==> config.mk <==
export PLATFORM = asap7
export DESIGN_NAME = alu_control_mc
export DESIGN_NICKNAME = d
export VERILOG_FILES = /design/src/rtl/alu_control_mc.sv
export SDC_FILE = /design/constraint.sdc
export NUM_CORES = 1
export LEC_CHECK = 0
export ABC_AREA = 1
export BUFFER_PORTS_ARGS = -buffer_cell BUFx4_ASAP7_75t_R
export CAP_MARGIN = 20
export CELL_PAD_IN_SITES_DETAIL_PLACEMENT = 0
export CELL_PAD_IN_SITES_GLOBAL_PLACEMENT = 1
export CORE_MARGIN = 2
export CORE_UTILIZATION = 28
export CORNER = BC
export DETAILED_ROUTE_END_ITERATION = 10
export GPL_TIMING_DRIVEN = 0
export PLACE_DENSITY = 0.57
export SYNTH_ARGS = -nofsm -noshare
export SYNTH_HDL_FRONTEND = slang
export SYNTH_SLANG_ARGS = --single-unit
==> constraint.sdc <==
# times in ps, capacitances in fF
create_clock -name clk -period 260 [get_ports clk]
set_input_delay 26 -clock clk [delete_from_list [all_inputs] [get_ports clk]]
set_output_delay 26 -clock clk [all_outputs]
set_load 2 [all_outputs]
==> src/rtl/alu_control_mc.sv <==
// ALU control decoder with a counter-driven FSM for multi-cycle mul/div/rem.
// Single-cycle ops decode combinationally; multi-cycle ops stall for a fixed latency and then pulse Done.
module alu_control_mc #(
    parameter int CTRL_W     = 4,
    parameter int MUL_CYCLES = 4,
    parameter int DIV_CYCLES = 16,
    parameter int CNT_W      = 8
) (
    input  logic              clk,
    input  logic              rst,
    input  logic              Valid,
    input  logic [1:0]        Aluop,
    input  logic [5:0]        Func,
    output logic [CTRL_W-1:0] Alucontrol,
    output logic              MulDiv,
    output logic              Stall,
    output logic              Done,
    output logic              Illegal
);

    typedef enum logic [1:0] {
        IDLE = 2'd0,
        RUN  = 2'd1,
        DONE = 2'd2
    } state_t;

    localparam logic [3:0] OP_ADD = 4'b0010;
    localparam logic [3:0] OP_SUB = 4'b0110;
    localparam logic [3:0] OP_AND = 4'b0000;
    localparam logic [3:0] OP_OR  = 4'b0001;
    localparam logic [3:0] OP_SLT = 4'b0111;
    localparam logic [3:0] OP_NOR = 4'b1100;
    localparam logic [3:0] OP_MUL = 4'b1000;
    localparam logic [3:0] OP_DIV = 4'b1001;
    localparam logic [3:0] OP_REM = 4'b1010;

    // Counter is loaded with LAT-1 so that RUN lasts exactly LAT cycles.
    localparam logic [CNT_W-1:0] MUL_LOAD = CNT_W'(MUL_CYCLES - 1);
    localparam logic [CNT_W-1:0] DIV_LOAD = CNT_W'(DIV_CYCLES - 1);

    state_t            state, state_nxt;
    logic [CNT_W-1:0]  cnt, cnt_nxt;
    logic [CTRL_W-1:0] op_q, op_nxt;

    logic [3:0]        dec_code;
    logic              dec_multi;
    logic              dec_bad;
    logic              accept;
    logic [CNT_W-1:0]  lat_load;

    always_comb begin
        dec_code  = OP_ADD;
        dec_multi = 1'b0;
        dec_bad   = 1'b0;
        case (Aluop)
            2'b11: dec_code = OP_ADD;
            2'b01: dec_code = OP_SUB;
            2'b10: dec_code = Func[3:0];
            default: begin
                case (Func)
                    6'd0: dec_code = OP_ADD;
                    6'd1: dec_code = OP_SUB;
                    6'd2: dec_code = OP_AND;
                    6'd3: dec_code = OP_OR;
                    6'd4: dec_code = OP_SLT;
                    6'd5: dec_code = OP_NOR;
                    6'd6: begin
                        dec_code  = OP_MUL;
                        dec_multi = 1'b1;
                    end
                    6'd7: begin
                        dec_code  = OP_DIV;
                        dec_multi = 1'b1;
                    end
                    6'd8: begin
                        dec_code  = OP_REM;
                        dec_multi = 1'b1;
                    end
                    default: begin
                        dec_code = OP_ADD;
                        dec_bad  = 1'b1;
                    end
                endcase
            end
        endcase
    end

    assign accept   = Valid & dec_multi;
    assign lat_load = (dec_code == OP_MUL) ? MUL_LOAD : DIV_LOAD;

    always_ff @(posedge clk) begin
        if (rst) begin
            state <= IDLE;
            cnt   <= '0;
            op_q  <= '0;
        end else begin
            state <= state_nxt;
            cnt   <= cnt_nxt;
            op_q  <= op_nxt;
        end
    end

    always_comb begin
        state_nxt  = state;
        cnt_nxt    = cnt;
        op_nxt     = op_q;
        Alucontrol = CTRL_W'(dec_code);
        MulDiv     = 1'b0;
        Stall      = 1'b0;
        Done       = 1'b0;
        Illegal    = 1'b0;
        case (state)
            IDLE, DONE: begin
                Illegal = Valid & dec_bad;
                if (state == DONE) begin
                    Done       = 1'b1;
                    MulDiv     = 1'b1;
                    Alucontrol = op_q;
                    state_nxt  = IDLE;
                end
                // DONE accepts a new multi-cycle op exactly like IDLE does.
                if (accept) begin
                    Stall     = 1'b1;
                    state_nxt = RUN;
                    cnt_nxt   = lat_load;
                    op_nxt    = CTRL_W'(dec_code);
                end
            end
            RUN: begin
                Alucontrol = op_q;
                MulDiv     = 1'b1;
                Stall      = 1'b1;
                if (cnt == '0) begin
                    state_nxt = DONE;
                end else begin
                    cnt_nxt = cnt - 1'b1;
                end
            end
            default: begin
                state_nxt = IDLE;
            end
        endcase
    end

endmodule
==> flow_metrics.py, run 1 <==
metrics = {
    "status": {
        "status": "finished, final reports clean",
    },
    "setup_path": {
        "critical_path.max_fanout": 6,
        "worstSetupStartpointType": "register",
        "reg2reg_depth": 7,
        "r2r-end": "cnt[3]",
        "crit_path_end_kind": "output port",
        "r2r_setup_slack_ps": 60,
        "worstPathRequired_ps": 234,
        "cp-endpoint": "Alucontrol[2]",
        "reg2reg_from": "cnt[1]",
        "cp.arrival_ps": 198,
        "path_class": "reg2out",
        "crit_start": "state[1]",
    },
    "global_routing": {
        "grt_usage_pct": 2.74,
        "grt_pass1_vias": 1001,
        "grt_pass1_wl_um": 469,
        "overflow": 0,
        "grt_max_degree": 10,
    },
    "synth": {
        "seq_area_frac_synth_pct": 26.6,
        "syn_area_per_cell_um2": 0.121,
        "ys_warn_count": 1,
        "synthesis.area_um2": 15.3,
        "synth-seq-cells": 14,
        "syn_inst": 127,
        "synth.area.top_cells": "DFFHQNx1 (27%), NOR2x1 (12%), AOI21x1 (8.4%)",
        "yosysTopAreaCellShare_pct": 26.6,
        "synthDistinctLibCells": 24,
        "synthFlopType": "DFFHQNx1",
        "synth.most_common_cell": "NOR2x1",
        "synthTopCellsByCount": "NOR2x1 (21), INVx1 (16), DFFHQNx1 (14)",
        "yosysTopAreaCell": "DFFHQNx1",
        "async_flop_share_pct": 0,
        "syn_nets": 138,
    },
    "power": {
        "p_per_area_nw_per_um2": 8730,
        "peakVddDrop_uv": 2010,
        "p_leak_nw": 11.4,
        "power_mw": 0.165,
    },
    "timing": {
        "setup_viol": 0,
        "worst_clock_skew_ps": 1.67,
        "hold_viol": 0,
        "min_period_ps": 224,
        "tns_ps": 0,
        "slew_viol_final": 0,
        "relSlewSlack_pct": 79.3,
        "fmax_ghz": 4.47,
        "rsz0062_at_grt": "false",
        "tightest_slew_ps": 66.4,
        "finalWorstSetupSlack_ps": 36.1,
        "min_period_over_period_pct": 86.1,
        "fin_hold_ws_ps": 5.74,
    },
    "clock_network": {
        "clk_pin_slew_ps": 19,
        "cts_tree": "done",
        "postCtsHoldBufs": 0,
        "cts_resized": 0,
        "cts_root_buf": "BUFx2",
        "clkLatencyLatePin_ps": 31,
        "cts.sinks": 14,
        "clockBufferDepth": 2,
        "postCtsSetupBuffers": 0,
        "htreeDepth": 1,
        "numCtsBuffers": 3,
    },
    "floorplanning": {
        "fp.coreArea_um2": 51.6,
        "start_util_pct": 29.8,
        "die_h_um": 11.4,
        "pin_count": 19,
        "rows": 26,
        "dieArea_um2": 130,
        "die_x_um": 11.4,
    },
    "cells_and_area": {
        "drive_gt1_share_pct": 31.1,
        "syn2layout_area_growth_pct": 23.4,
        "diodes": 0,
        "fill_cells": 267,
        "nets": 160,
    },
    "drt": {
        "viasPerCell": 5.25,
        "ant_nets": 0,
        "wl_per_cell_um": 1.39,
        "totalWireLength_um": 277,
        "firstDrtPassIters": 3,
        "drt_iter0_markers": 10,
        "remaining_drc_errors": 0,
        "vias": 1050,
    },
    "hold_path": {
        "holdCritPathClass": "in2reg",
        "hp-start": "rst",
    },
    "placement": {
        "gp_congestion": 0.528,
        "io_buffers": 17,
        "pre_cts_slack_ps": 57.9,
        "place_hpwl_um": 243,
    },
    "run": {
        "cap_violations": 0,
    },
}
logic make-up after synthesis:
kind of cell           after synthesis  share of synthesized area, %
XOR/XNOR                             1                          1.05
flip-flops                          14                          26.6
AO/OA/AOI/OAI                       36                          26.3
AND/OR/NAND/NOR                     55                          39.3
buffers and inverters               21                          6.75
worst max-delay path, stage by stage, from the launching register on:
cell and delay, ps:
DFFHQNx1 38, INVx1 9, NOR2x1 21, NOR2x1 29, INVx1 22, NOR2x1 12, AO21x1 16, BUFx4 19
area by class of cell:
class | instances | area (µm²) | area share (%)
multi-input cells | 92 | 10.2 | 54.0
flip-flops and latches | 14 | 4.08 | 21.6
repair buffers | 17 | 1.74 | 9.17
well taps | 52 | 1.52 | 8.01
inverters | 20 | 0.962 | 5.08
clock buffers | 4 | 0.335 | 1.77
plain buffers | 1 | 0.0729 | 0.385
worst min-delay path by stage:
stage	slack, ps	cells past startpoint	endpoint
floorplan	37	1	op_q[3]
global placement	39	1	op_q[3]
detailed placement	40	1	op_q[3]
CTS	5	2	op_q[3]
global route	4	2	op_q[3]
finish	6	2	op_q[3]
per-layer routing:
layer  track usage (%)  wire (µm)  part of all wire [%]
M2                6.51        125                    45
M4                1.28         16                   5.8
M6                   0          0                     0
M7                   0          0                     0
M5               0.705          7                   2.5
M3                4.86        126                    45
through the flow:
step,cells,cell area [µm²],util [%]
6_report,200,18.9,36.7
5_1_grt,200,18.9,36.7
4_1_cts,200,18.9,36.7
3_5_place_dp,196,18.6,36.1
3_3_place_gp,196,18.6,36.1
2_1_floorplan,127,15.3,-
sequential cells by signal, summed over array words and instances, names as in the netlist:
signal	cells
cnt	8
op_q	4
state	2
layout by cell type, fill, tap and decap left out:
| master | n |
|---|---|
| AND2x2 | 5 |
| AND3x1 | 5 |
| AND4x1 | 1 |
| AND4x2 | 1 |
| AO21x1 | 7 |
| AOI211x1 | 2 |
| AOI21x1 | 11 |
| BUFx2 | 4 |
| BUFx4 | 17 |
| BUFx4f | 1 |
| DFFHQNx1 | 14 |
| INVx1 | 16 |
| INVx2 | 3 |
| INVx4 | 1 |
| NAND2x1 | 8 |
| NAND2x2 | 2 |
| NAND3x1 | 7 |
| NAND3x2 | 1 |
| NOR2x1 | 21 |
| NOR2x2 | 2 |
| NOR3x2 | 1 |
| OA211x2 | 2 |
| OA21x2 | 5 |
| OAI21x1 | 9 |
| OR4x1 | 1 |
| XNOR2x2 | 1 |
where the power goes:
part,internal (mW),switching (mW),leakage (nW)
Clock,0.0248,0.0274,0.217
Sequential,0.0812,0.000338,2.31
Combinational,0.0134,0.0181,8.88
Total,0.119,0.0459,11.4
(Power assumes the default switching activity.)
==> inputs of run 2 (changes only) <==
--- a/config.mk
+++ b/config.mk
@@ -8,7 +8,7 @@
 export ABC_AREA = 1
 export BUFFER_PORTS_ARGS = -buffer_cell BUFx4_ASAP7_75t_R
 export CAP_MARGIN = 20
-export CELL_PAD_IN_SITES_DETAIL_PLACEMENT = 0
+export CELL_PAD_IN_SITES_DETAIL_PLACEMENT = 1
 export CELL_PAD_IN_SITES_GLOBAL_PLACEMENT = 1
 export CORE_MARGIN = 2
 export CORE_UTILIZATION = 28
==> run 2 against run 1 <==
  * Worst setup slack got worse by 0.94 ps
  * Fmax decreased by 0.42%
  * Worst hold slack got worse by 0.48 ps
  * Highest routed layer unchanged
  * First-iteration DRC count increased by 10%
==> flow_metrics.py, run 2 (synthesis gave the netlist of run 1 again) <==
metrics = {
    "cells_and_area": {
        "fin_cells": 200,
        "top_regs": "cnt: 8 flops, op_q: 4 flops, state: 2 flops",
        "drive_gt1_share_pct": 31.1,
        "diodes": 0,
        "regMostFlops": "cnt",
        "multi_input_area_um2": 10.2,
        "final_common_cell": "NOR2x1",
        "finalInstanceArea_um2": 18.9,
        "nets": 160,
        "final_util_pct": 36.7,
        "largest_reg_flops": 8,
        "final_cell_mix": "NOR2x1 (21), BUFx4 (17), INVx1 (16), DFFHQNx1 (14), AOI21x1 (11)",
        "seq_area_um2": 4.08,
        "fill_cells": 338,
        "syn2layout_area_growth_pct": 23.4,
    },
    "clock_network": {
        "postCtsHoldBufs": 0,
        "clkLatencyLatePin_ps": 32,
        "numCtsBuffers": 3,
        "postCtsSetupBuffers": 0,
        "clk_pin_slew_ps": 20,
        "cts_resized": 0,
        "cts_root_buf": "BUFx2",
        "htreeDepth": 1,
        "clockBufferDepth": 2,
        "cts_tree": "done",
        "cts.sinks": 14,
    },
    "global_routing": {
        "grt_usage_pct": 3.01,
        "grt_pass1_vias": 1129,
        "overflow": 0,
        "grt_max_degree": 10,
        "grt_pass1_wl_um": 518,
    },
    "drt": {
        "wl_per_cell_um": 1.54,
        "ant_nets": 0,
        "remaining_drc_errors": 0,
        "viasPerCell": 5.32,
        "drt_iter0_markers": 11,
        "totalWireLength_um": 307,
        "vias": 1064,
        "firstDrtPassIters": 3,
    },
    "setup_path": {
        "worstSetupStartpointType": "register",
        "critical_path.max_fanout": 6,
        "cpMostUsedCell": "NOR2x1",
        "cp.arrival_ps": 199,
        "slowest_stage": "DFFHQNx1",
        "path_class": "reg2out",
        "reg2reg_from": "cnt[1]",
        "crit_path_max_incr_delay_ps": 44,
        "crit_path_end_kind": "output port",
        "worstPathRequired_ps": 234,
        "path_delay_family": "simple AND/OR/NAND/NOR gates",
        "crit_buf_inv": 2,
        "crit_chain": "NOR2x1 -> NOR2x1 -> INVx1 -> NOR2x1 -> AO21x1 -> BUFx4",
        "crit_start": "state[0]",
    },
    "power": {
        "power.net_switching_mw": 0.0467,
        "p_leak_nw": 11.4,
        "internal-power_mw": 0.119,
        "seqPwrFrac_pct": 49.0,
        "power_mw": 0.166,
        "combPwrFrac_pct": 19.1,
        "switching_share_pct": 28.1,
        "p_per_area_nw_per_um2": 8780,
        "peakVddDrop_uv": 1760,
        "pwr-share-clk_pct": 31.9,
    },
    "floorplanning": {
        "die_h_um": 11.4,
        "die_x_um": 11.4,
        "fp.coreArea_um2": 51.6,
        "start_util_pct": 29.8,
        "dieArea_um2": 130,
        "rows": 26,
        "pin_count": 19,
    },
    "timing": {
        "worst_clock_skew_ps": 2.31,
        "slew_viol_final": 0,
        "min_period_over_period_pct": 86.5,
        "setup_viol": 0,
        "tightest_slew_ps": 66.8,
        "tns_ps": 0,
        "hold_viol": 0,
        "fmax_ghz": 4.45,
        "relSlewSlack_pct": 79.1,
        "min_period_ps": 225,
        "rsz0062_at_grt": "false",
    },
    "run": {
        "cap_violations": 0,
    },
    "placement": {
        "place_hpwl_um": 266,
        "place_inst": 196,
        "io_buffers": 17,
        "gp_congestion": 0.528,
        "placedInstanceArea_um2": 18.6,
    },
    "hold_path": {
        "hp-start": "rst",
        "holdCritPathClass": "in2reg",
    },
    "status": {
        "status": "finished, final reports clean",
    },
}
==> run 2: cell counts in the layout (fill, tap and decap cells not counted) <==
Identical to the previous run, type by type.
==> run 2: area by class of cell <==
type                       count  share of cell area (%)
buffer                         1                   0.385
clock buffer                   4                    1.77
inverter                      20                    5.08
multi-input combinational     92                    54.0
sequential                    14                    21.6
tap                           52                    8.01
timing repair buffer          17                    9.17
==> run 2: metrics by stage <==
| stage | setup WS (ps) | hold slack [ps] |
|---|---|---|
| floorplan | 71.9 | 36.7 |
| global placement | 58.4 | 39.2 |
| detailed placement | 57.0 | 39.7 |
| CTS | 30.2 | 4.86 |
| global route | 22.1 | 4.19 |
| finish | 35.1 | 5.26 |
==> run 2: worst register-to-register path, stage delays in order (launching register included) <==
cell and delay (ps):
DFFHQNx1 54, AND4x2 41, NAND3x2 17, NOR3x2 16, OAI21x1 28, INVx4 17, NOR2x1 11, AOI21x1 9
==> run 2: layer usage <==
| metal | wire length, µm | up-vias | track usage [%] |
|---|---|---|---|
| M4 | 17 | 9 | 1.28 |
| M6 | 0 | 0 | 0 |
| M1 | - | 459 | - |
| M3 | 142 | 27 | 5.77 |
| M7 | 0 | - | 0 |
| M2 | 138 | 569 | 6.66 |
| M5 | 9 | 0 | 0.858 |
==> run 2: power by group through the flow <==
stage / combinational (mW) / sequential (mW) / clock [mW]
2_1_floorplan: 0.0194 / 0.0847 / 0
3_3_place_gp: 0.0318 / 0.0847 / 0
3_5_place_dp: 0.0321 / 0.0847 / 0
4_1_cts: 0.0322 / 0.0814 / 0.0544
5_1_grt: 0.0334 / 0.0814 / 0.0566
6_report: 0.0317 / 0.0814 / 0.0529
==> run 2: worst paths after layout <==
path                   endpoint  cells past startpoint  slack (ps)
hold / removal           cnt[0]                      2           5
hold reg to reg         op_q[3]                      1          39
setup reg to reg         cnt[3]                      7          57
setup / recovery  Alucontrol[2]                      6          35
